## src/rtl/fetch_unit_pkg.sv

```systemverilog
// fetch_unit_pkg: shared trit encodings, opcodes, fetch FSM states and ALU-op decode.
// Imported by control and fetch so both decode ALU operations identically.
package fetch_unit_pkg;

    localparam int DEF_PC_TRITS    = 9;
    localparam int DEF_INSTR_TRITS = 18;
    localparam int DEF_OPCODE_SIZE = 4;

    // Balanced-ternary trit encoding, 2 bits per trit
    localparam logic [1:0] TRIT_ZERO = 2'b00;
    localparam logic [1:0] TRIT_POS  = 2'b01;
    localparam logic [1:0] TRIT_NEG  = 2'b10;
    localparam logic [1:0] TRIT_BAD  = 2'b11;

    // Opcodes, most significant trit first
    localparam logic [2*DEF_OPCODE_SIZE-1:0] OP_NOP = 8'b00_00_00_00;
    localparam logic [2*DEF_OPCODE_SIZE-1:0] OP_MV  = 8'b00_00_00_01;
    localparam logic [2*DEF_OPCODE_SIZE-1:0] OP_ADD = 8'b00_00_01_00;
    localparam logic [2*DEF_OPCODE_SIZE-1:0] OP_SUB = 8'b00_00_01_01;
    localparam logic [2*DEF_OPCODE_SIZE-1:0] OP_NEG = 8'b00_00_01_10;
    localparam logic [2*DEF_OPCODE_SIZE-1:0] OP_MIN = 8'b00_00_10_00;
    localparam logic [2*DEF_OPCODE_SIZE-1:0] OP_MAX = 8'b00_00_10_01;
    localparam logic [2*DEF_OPCODE_SIZE-1:0] OP_LD  = 8'b00_01_00_00;
    localparam logic [2*DEF_OPCODE_SIZE-1:0] OP_ST  = 8'b00_01_00_01;
    localparam logic [2*DEF_OPCODE_SIZE-1:0] OP_JMP = 8'b00_01_01_00;
    localparam logic [2*DEF_OPCODE_SIZE-1:0] OP_HLT = 8'b00_10_00_00;

    typedef enum logic [1:0] {
        ST_IDLE,
        ST_REQ,
        ST_DONE,
        ST_HALTED
    } fetch_state_t;

    function automatic logic is_alu_op(input logic [2*DEF_OPCODE_SIZE-1:0] op);
        return op inside {OP_ADD, OP_SUB, OP_NEG, OP_MIN, OP_MAX};
    endfunction

endpackage

```

## src/rtl/fetch_unit_if.sv

```systemverilog
// fetch_unit_if: instruction memory read bus.
//   req   - read request, held until ready
//   addr  - read address (trit-encoded PC)
//   ready - read data valid this cycle
//   rdata - instruction word
// master = fetch unit, slave = instruction memory.
interface fetch_unit_if
    import fetch_unit_pkg::*;
#(
    parameter int PC_TRITS    = DEF_PC_TRITS,
    parameter int INSTR_TRITS = DEF_INSTR_TRITS
);
    logic                     req;
    logic [2*PC_TRITS-1:0]    addr;
    logic                     ready;
    logic [2*INSTR_TRITS-1:0] rdata;

    modport master (output req, addr, input ready, rdata);
    modport slave  (input req, addr, output ready, rdata);
endinterface

```

## src/rtl/fetch_unit_ternary_incrementer.sv

```systemverilog
// ternary_incrementer: adds +1 to a balanced-ternary value, 2 bits per trit.
//   a         - input value, trit 0 in bits [1:0]
//   sum       - a + 1, carry out of the top trit dropped
//   carry_out - carry out of the top trit
// Ripple from trit 0: 0+1=+1, -1+1=0, +1+1=-1 with carry. An invalid trit
// stays invalid and absorbs the carry.
module ternary_incrementer
    import fetch_unit_pkg::*;
#(
    parameter int TRITS = DEF_PC_TRITS
) (
    input  logic [2*TRITS-1:0] a,
    output logic [2*TRITS-1:0] sum,
    output logic               carry_out
);
    logic [TRITS:0] carry;

    assign carry[0] = 1'b1;

    for (genvar i = 0; i < TRITS; i++) begin : g_trit
        logic [1:0] t;
        assign t = a[2*i +: 2];
        assign sum[2*i +: 2] = !carry[i]        ? t         :
                               t == TRIT_ZERO   ? TRIT_POS  :
                               t == TRIT_POS    ? TRIT_NEG  :
                               t == TRIT_NEG    ? TRIT_ZERO : TRIT_BAD;
        assign carry[i+1] = carry[i] && t == TRIT_POS;
    end

    assign carry_out = carry[TRITS];
endmodule

```

## src/rtl/fetch_unit.sv

```systemverilog
// fetch_unit: executes control strobes (fetch/next/reset/halt) against
// instruction memory, owning the trit-encoded PC and instruction register.
//   clock, reset          - rising-edge clock, async active-low reset
//   do_fetch              - level, held while control is in FETCH
//   do_next               - one-cycle PC advance (IDLE only)
//   do_reset              - synchronous soft reset, beats every other strobe
//   do_halt               - level; freezes PC/IR until a reset
//   branch_taken/_target  - sampled with do_next
//   imem                  - instruction memory read bus (master side)
//   instr, opcode         - IR and its opcode field
//   is_alu_operation      - opcode decodes to an ALU op
//   pc                    - current PC
//   fetch_busy            - fetch in progress; control stalls execute on it
//   fault                 - sticky: a fetched word held an invalid trit
module fetch_unit
    import fetch_unit_pkg::*;
#(
    parameter int                      PC_TRITS    = DEF_PC_TRITS,
    parameter int                      INSTR_TRITS = DEF_INSTR_TRITS,
    parameter int                      OPCODE_SIZE = DEF_OPCODE_SIZE,
    parameter logic [2*PC_TRITS-1:0]   RESET_PC    = '0
) (
    input  logic                       clock,
    input  logic                       reset,
    input  logic                       do_fetch,
    input  logic                       do_next,
    input  logic                       do_reset,
    input  logic                       do_halt,
    input  logic                       branch_taken,
    input  logic [2*PC_TRITS-1:0]      branch_target,
    fetch_unit_if.master               imem,
    output logic [2*INSTR_TRITS-1:0]   instr,
    output logic [2*OPCODE_SIZE-1:0]   opcode,
    output logic                       is_alu_operation,
    output logic [2*PC_TRITS-1:0]      pc,
    output logic                       fetch_busy,
    output logic                       fault
);
    fetch_state_t            state;
    logic                    req_q;
    logic [2*PC_TRITS-1:0]   pc_inc;
    logic                    pc_carry_unused;
    logic                    word_bad;

    ternary_incrementer #(.TRITS(PC_TRITS)) u_inc (
        .a         (pc),
        .sum       (pc_inc),
        .carry_out (pc_carry_unused)
    );

    always_comb begin
        word_bad = 1'b0;
        for (int i = 0; i < INSTR_TRITS; i++)
            word_bad = word_bad | (imem.rdata[2*i +: 2] == TRIT_BAD);
    end

    always_ff @(posedge clock or negedge reset) begin
        if (!reset) begin
            state <= ST_IDLE;
            pc    <= RESET_PC;
            instr <= '0;
            fault <= 1'b0;
            req_q <= 1'b0;
        end else if (do_reset) begin
            state <= ST_IDLE;
            pc    <= RESET_PC;
            instr <= '0;
            fault <= 1'b0;
            req_q <= 1'b0;
        end else if (do_halt) begin
            // Halt also wins over a same-cycle ready: the word is dropped
            state <= ST_HALTED;
            req_q <= 1'b0;
        end else begin
            case (state)
                ST_IDLE: begin
                    // do_next outranks a simultaneous do_fetch
                    if (do_next) begin
                        pc <= branch_taken ? branch_target : pc_inc;
                    end else if (do_fetch) begin
                        state <= ST_REQ;
                        req_q <= 1'b1;
                    end
                end
                ST_REQ: begin
                    if (imem.ready) begin
                        instr <= imem.rdata;
                        fault <= fault | word_bad;
                        state <= ST_DONE;
                        req_q <= 1'b0;
                    end
                end
                ST_DONE: begin
                    if (!do_fetch)
                        state <= ST_IDLE;
                end
                default: ;
            endcase
        end
    end

    assign imem.req         = req_q;
    assign imem.addr        = pc;
    assign fetch_busy       = do_fetch && state != ST_DONE;
    assign opcode           = instr[2*INSTR_TRITS-1 -: 2*OPCODE_SIZE];
    assign is_alu_operation = is_alu_op(opcode);
endmodule

```

## src/flat_wrapper.sv

```systemverilog
// flat-port wrapper written by rule: the top's interface ports become plain ports
module fetch_unit_flat import fetch_unit_pkg::*;
#(
    parameter int                      PC_TRITS    = DEF_PC_TRITS,
    parameter int                      INSTR_TRITS = DEF_INSTR_TRITS,
    parameter int                      OPCODE_SIZE = DEF_OPCODE_SIZE,
    parameter logic [2*PC_TRITS-1:0]   RESET_PC    = '0
)
  (clock, reset, do_fetch, do_next, do_reset, do_halt, branch_taken, branch_target, instr, opcode, is_alu_operation, pc, fetch_busy, fault, imem_req, imem_addr, imem_ready, imem_rdata);
  fetch_unit_if #(.PC_TRITS(PC_TRITS), .INSTR_TRITS(INSTR_TRITS)) imem_i ();
  input  logic clock;
  input  logic reset;
  input  logic do_fetch;
  input  logic do_next;
  input  logic do_reset;
  input  logic do_halt;
  input  logic branch_taken;
  input  logic [2*PC_TRITS-1:0] branch_target;
  output logic [2*INSTR_TRITS-1:0] instr;
  output logic [2*OPCODE_SIZE-1:0] opcode;
  output logic is_alu_operation;
  output logic [2*PC_TRITS-1:0] pc;
  output logic fetch_busy;
  output logic fault;
  output wire logic [$bits(imem_i.req)-1:0] imem_req;
  output wire logic [$bits(imem_i.addr)-1:0] imem_addr;
  input wire logic [$bits(imem_i.ready)-1:0] imem_ready;
  input wire logic [$bits(imem_i.rdata)-1:0] imem_rdata;
  assign imem_req = imem_i.req;
  assign imem_addr = imem_i.addr;
  assign imem_i.ready = imem_ready;
  assign imem_i.rdata = imem_rdata;
  fetch_unit #(.PC_TRITS(PC_TRITS), .INSTR_TRITS(INSTR_TRITS), .OPCODE_SIZE(OPCODE_SIZE), .RESET_PC(RESET_PC)) u_core (.clock(clock), .reset(reset), .do_fetch(do_fetch), .do_next(do_next), .do_reset(do_reset), .do_halt(do_halt), .branch_taken(branch_taken), .branch_target(branch_target), .imem(imem_i), .instr(instr), .opcode(opcode), .is_alu_operation(is_alu_operation), .pc(pc), .fetch_busy(fetch_busy), .fault(fault));
endmodule
```

## config.mk

```make
export PLATFORM = asap7
export DESIGN_NAME = fetch_unit_flat
export DESIGN_NICKNAME = d
export VERILOG_FILES = /design/src/rtl/fetch_unit_pkg.sv /design/src/rtl/fetch_unit_if.sv /design/src/rtl/fetch_unit_ternary_incrementer.sv /design/src/rtl/fetch_unit.sv /design/src/flat_wrapper.sv
export SDC_FILE = /design/constraint.sdc
export NUM_CORES = 1
export LEC_CHECK = 0
export BUFFER_PORTS_ARGS = -buffer_cell BUFx2_ASAP7_75t_R
export CAP_MARGIN = 20
export CORE_UTILIZATION = 42
export CORNER = TC
export CTS_BUF_LIST = BUFx8_ASAP7_75t_R BUFx16f_ASAP7_75t_R
export DETAILED_ROUTE_END_ITERATION = 6
export PLACE_DENSITY_LB_ADDON = 0.08
export REMOVE_ABC_BUFFERS = 1
export SETUP_SLACK_MARGIN = 5.0
export SYNTH_ARGS = -nofsm -noshare
export SYNTH_HDL_FRONTEND = slang
export SYNTH_SLANG_ARGS = --single-unit
```

## constraint.sdc

```tcl
# times in ps, capacitances in fF
create_clock -name clock -period 372 [get_ports clock]
set_clock_uncertainty 15 [all_clocks]
set_input_delay 37.2 -clock clock [delete_from_list [all_inputs] [get_ports clock]]
set_output_delay 37.2 -clock clock [all_outputs]
set_load 0.5 [all_outputs]
```

==> metrics.md, run 1 <==
| Metric | Value |
|---|---|
| Resize count post-CTS | 0 |
| Overall Global Routing Usage | 0.0814 |
| Hold Crit Class | in2reg |
| Gr ovfl total | 0 |
| Yosys top cell area share | 0.440 |
| Starting density of the core | 0.426 |
| Flop2flop setup slack | 70 ps |
| Die height | 12.9 µm |
| Final hold viol count | 0 |
| Synth Instances | 375 |
| Initial drt markers | 91 |
| Largest net degree at the start of global routing | 74 |
| Routed wire length | 1.13 mm |
| Worst Path Max Fanout | 15 |
| Die area | 166 µm² |
| Cts hold-fix bufs | 2 |
| Clk buf depth | 2 |
| Vias per Instance | 6.43 |
| Setup total negative slack | 0 ps |
| Arr. time, crit path | 320 ps |
| Hold depth | 2 |
| Crit. Startpoint | u_core.state[1] |
| Final Cycle Share | 0.812 |
| Fmax | 3.31 GHz |
| # rows | 40 |
| Vias in the first global route | 3,884 |
| Max_slew headroom | 0.166 |
| Mean Syn Cell Area | 0.133 µm² |
| Core Box Area | 117 µm² |
| Max Slew Vio Count | 0 |
| Most frequent cells in the layout | BUFx2 (151), INVx1 (66), DFFASRHQNx1 (58), TIEHIx1 (58), NAND2x1 (47) |
| Min-Delay Endpoint | u_core.instr[14] |
| Startpoint type of the worst setup path | flop |
| Worst r2r dst | u_core.imem.addr[13] |
| Leak | 0.0475 µW |
| Yosys top cell by area | DFFASRHQNx1 |
| Synth async-reset ratio | 1.00 |
| Final setup viols | 0 |
| Clock sinks | 58 |
| Layout Nets | 613 |
| Worst slew pin tran | 267 ps |
| Outcome | finished, final reports clean |
| Residual DRC | 0 |
| Postcts setup bufs | 0 |
| Mapped Area | 49.9 µm² |
| HP Start | imem_rdata[14] |
| Layout filler cell count | 672 |
| YS warnings | 1 |
| Clock insertion delay at the later pin of the skew report | 51 ps |
| Register area share after synthesis | 0.440 |
| Yosys reg bits | 58 |
| Clk pin slew, worst setup/hold paths | 15 ps |
| Number of port buffers | 145 |
| H-tree depth | 3 |
| Share of cells above drive strength 1 | 0.433 |
| Avg WL per Cell | 1.78 µm |
| Total CTS buffers | 9 |
| Primary FF master, synth | DFFASRHQNx1 |
| Post-DP HPWL | 839 µm |
| Drt first pass iters | 3 |
| Crit-path slowest cell | DFFASRHQNx1 |
| CTS tree | built |
| Critical path required time | 390 ps |
| CP Capture Type | flop |
| Post-route ant nets | 0 |
| Netlist cell types | 30 |
| N_diodes | 0 |
| Clock period minus worst slack | 302 ps |
| Unrepaired setup endpoints after global routing | false |
| Placer Congestion | 0.532 |
| IO Count | 146 |
| Commonest non-fill, non-tap cell in the layout | BUFx2 |
| Area grow syn2layout | 29.0% |
| Total power | 433 µW |
| R2R cell count | 4 |
| Root Driver | BUFx8 |
| CP cell instances | AND4x1 -> OA21x2 -> AND5x1 -> AO21x1 |
| Critical setup path kind | reg2reg |
| Peak VDD IR | 3250 µV |
| Synth top area cells | DFFASRHQNx1 (44%), OA211x2 (9.6%), NAND2x1 (8.2%), BUFx2 (6.3%), INVx1 (5.7%) |
| RR Startpoint | u_core.state[1] |
| P per Cell Area | 6720 nW/µm² |
| Die width | 12.9 µm |
| Hold_ws | 2.40 ps |
| Max cap viols | 0 |
| DR vias | 4,088 |
| First-pass GRT wire length | 1.78 mm |
| Largest stage delay, worst path | 74 ps |
## layout make-up
class,count,area [µm²],share of cell area
Sequential cell,58,22.0,0.341
Inverter,65,2.84,0.0441
Tap cell,80,2.33,0.0362
Tie cell,58,2.54,0.0394
Clock inverter,7,0.437,0.00679
Clock buffer,9,1.57,0.0244
Timing Repair Buffer,155,11.4,0.177
Multi-Input combinational cell,204,21.3,0.330
## worst max-delay path: cells and delay by family (launching register included)
kind	cells	cell delay, ps
DFF	1	74
AOI/OAI and AO/OA	2	78
and+or+nand+nor	2	113
## cell usage after synthesis, types with 4 or more instances
cell	number
AO22x1	6
BUFx2	43
AO21x1	31
NAND3x1	4
AND3x1	8
OA21x2	9
NAND2x1	47
OA211x2	41
AND2x2	10
XNOR2x2	5
AND5x1	5
AND4x1	9
DFFASRHQNx1	58
INVx1	65
AO221x1	4
## flip-flops by register name, summed over array words and instances (netlist names)
| register | flops |
|---|---|
| u_core.fault | 1 |
| u_core.imem.addr | 18 |
| u_core.imem.req | 1 |
| u_core.instr | 36 |
| u_core.state | 2 |
## routing by layer
| metal | global-route usage | part of all wire | wire [µm] | vias up |
|---|---|---|---|---|
| M4 | 0.0313 | 0.10 | 115 | 98 |
| M7 | 0 | 0 | 0 | - |
| M5 | 0.0360 | 0.064 | 72 | 0 |
| M1 | - | - | - | 1530 |
| M2 | 0.185 | 0.37 | 420 | 2187 |
| M6 | 0 | 0 | 0 | 0 |
| M3 | 0.151 | 0.46 | 521 | 273 |
## where the power goes
group | internal, µW | total [µW] | switching [µW]
clock | 87.2 | 160 | 73.1
combinational | 66.6 | 125 | 58.3
sequential | 135 | 148 | 13.2
## metrics by stage
stage	setup WS, ps	cell area [µm²]	cells	util
detailed placement	73.5	62.0	614	0.529
global route	61.3	64.4	636	0.550
global placement	79.5	62.0	614	0.529
CTS	69.6	64.1	632	0.547
floorplan	-72.2	48.7	385	-
finish	69.8	64.4	636	0.550
## worst max path at each step
stage	slack [ps]	to	cells past startpoint
after detailed placement	73	u_core.imem.addr[12]	5
after global routing	61	is_alu_operation	5
after floorplan	-72	u_core.instr[0]	3
after CTS	70	is_alu_operation	5
after global placement	79	u_core.imem.addr[17]	6
final	70	u_core.imem.addr[13]	4
## cells by family after synthesis
kind of cell / synth area share
AO/OA/AOI/OAI: 0.230
AND/OR/NAND/NOR: 0.177
buffers and inverters: 0.133
flip-flops: 0.440
other: 0.000876
XOR/XNOR: 0.0193
Note: power is estimated with default switching activity, not from simulation.
==> inputs of run 2 (changes only) <==
==> constraint.sdc (replaced) <==
# times in ps, capacitances in fF
create_clock -name clock -period 250 [get_ports clock]
set_clock_uncertainty 15 [all_clocks]
set_input_delay 25 -clock clock [delete_from_list [all_inputs] [get_ports clock]]
set_output_delay 25 -clock clock [all_outputs]
set_load 0.5 [all_outputs]
==> metrics.md, run 2 (synthesized netlist as in run 1, its figures left out) <==
| Metric | Value |
|---|---|
| R2R cell count | 6 |
| Startpoint type of the worst setup path | flop |
| Root Driver | BUFx8 |
| Avg WL per Cell | 1.80 µm |
| Critical setup path kind | reg2out |
| Leak | 0.0693 µW |
| Largest net degree at the start of global routing | 31 |
| Die width | 12.9 µm |
| # rows | 40 |
| Clk pin slew, worst setup/hold paths | 15 ps |
| Violations in the final reports | negative setup slack |
| Clock insertion delay at the later pin of the skew report | 52 ps |
| Starting density of the core | 0.426 |
| Vias per Instance | 6.18 |
| Layout Nets | 725 |
| Residual DRC | 0 |
| Clk buf depth | 2 |
| CP bufs+invs | 2 |
| Outcome | finished, violations left |
| Placer Congestion | 0.521 |
| Fin area | 78.0 µm² |
| Number of port buffers | 145 |
| Die height | 12.9 µm |
| IO Count | 146 |
| Fmax | 3.55 GHz |
| Arr. time, crit path | 241 ps |
| Area grow syn2layout | 56.2% |
| Routed wire length | 1.35 mm |
| P per Cell Area | 9290 nW/µm² |
| Share of cells above drive strength 1 | 0.573 |
| WP depth | 5 |
| DR vias | 4,620 |
| Max cap viols | 0 |
| Hold_ws | 2.24 ps |
| Largest stage delay, worst path | 68 ps |
| Crit. Startpoint | u_core.instr[30] |
| Worst Path Max Fanout | 3 |
| Max Slew Vio Count | 0 |
| N_diodes | 0 |
| Critical path required time | 210 ps |
| Clock period minus worst slack | 281 ps |
| Worst r2r dst | u_core.instr[11] |
| Post-route ant nets | 0 |
| Max_slew headroom | 0.672 |
| CP Capture Type | output pin |
| Final setup viols | 45 |
| Post-DP HPWL | 930 µm |
| Largest register FFs | 36 |
| Initial drt markers | 55 |
| Total CTS buffers | 9 |
| RR Startpoint | u_core.state[1] |
| Final hold viol count | 0 |
| H-tree depth | 3 |
| Post-Place Cell Area | 65.8 µm² |
| CP delay by family, top | flip-flops |
| CTS tree | built |
| Drt first pass iters | 2 |
| Gr ovfl total | 0 |
| Core Box Area | 117 µm² |
| Most flops, register | u_core.instr |
| First-pass GRT wire length | 2.12 mm |
| Critical Path End | is_alu_operation |
| Final Cycle Share | 1.13 |
| Overall Global Routing Usage | 0.0992 |
| Clock sinks | 58 |
| Worst slew pin tran | 105 ps |
| Vias in the first global route | 4,523 |
| Peak VDD IR | 6770 µV |
| Unrepaired setup endpoints after global routing | true |
| CP cell instances | INVx1 -> AND3x1 -> AO21x1 -> AND5x1 -> BUFx3 |
| Commonest non-fill, non-tap cell in the layout | BUFx2 |
| Hold Crit Class | in2reg |
| Most frequent cells in the layout | BUFx2 (189), INVx1 (65), DFFASRHQNx1 (58), TIEHIx1 (58), BUFx3 (52) |
| Crit-path slowest cell | DFFASRHQNx1 |
| Total power | 725 µW |
| Layout filler cell count | 663 |
| Flop2flop setup slack | -16 ps |
| Setup ws final | -31.5 ps |
| Die area | 166 µm² |
[run 2: repair_timing]
action | in CTS | in global routing
setup buffers | 14 | 11
hold buffers | 45 | 0
gates resized for setup | 48 | 32
pin swaps | 21 | 26
endpoints found under the setup margin | 37 | 56
endpoints found under the hold margin | 63 | 0
gates cloned | 11 | 1
[run 2: worst register-to-register path, delay by kind of cell (launching register included)]
family                 cells  stage delay, ps
buffers and inverters      3              73
and+or+nand+nor            2              71
DFF                        1              61
AOI/OAI and AO/OA          1              28
[run 2: through the flow]
step	TNS [ps]	setup WS, ps	cells	utilization
floorplan	-7388	-194	385	-
CTS	-358	-31.6	740	0.650
finish	-509	-31.5	748	0.665
global route	-786	-42.1	748	0.665
detailed placement	-1.66	-1.28	655	0.562
global placement	0	4.04	655	0.562
[run 2: report_power, final]
group          switching (µW)  internal, µW  total (µW)
combinational             109           145         254
sequential               17.7           200         218
clock                     110           143         253
[run 2: worst min-delay path by stage]
stage	startpoint	endpoint	slack, ps	cells after the start
finish	do_fetch	u_core.state[1]	2	3
global route	do_fetch	u_core.state[1]	1	3
CTS	do_fetch	u_core.state[1]	0.5	3
detailed placement	reset	u_core.instr[33]	32	1
global placement	reset	u_core.instr[33]	32	1
floorplan	reset	u_core.fault	-11	0
[run 2: layer usage]
metal | global-route usage | wire length (µm) | vias up
M1 | - | - | 1755
M5 | 0.0407 | 68 | 0
M2 | 0.216 | 483 | 2456
M6 | 0 | 0 | 0
M3 | 0.201 | 668 | 308
M4 | 0.0291 | 128 | 101
M7 | 0 | 0 | -
[run 2: area by class of cell]
cell class | count | area, µm² | area share
multi-input cells | 205 | 23.6 | 0.302
inverters | 65 | 2.87 | 0.0368
flip-flops and latches | 58 | 22.0 | 0.282
tie cells | 58 | 2.54 | 0.0325
repair buffers | 266 | 22.6 | 0.289
well taps | 80 | 2.33 | 0.0299
clock buffers | 10 | 1.75 | 0.0224
clock inverters | 6 | 0.394 | 0.00505
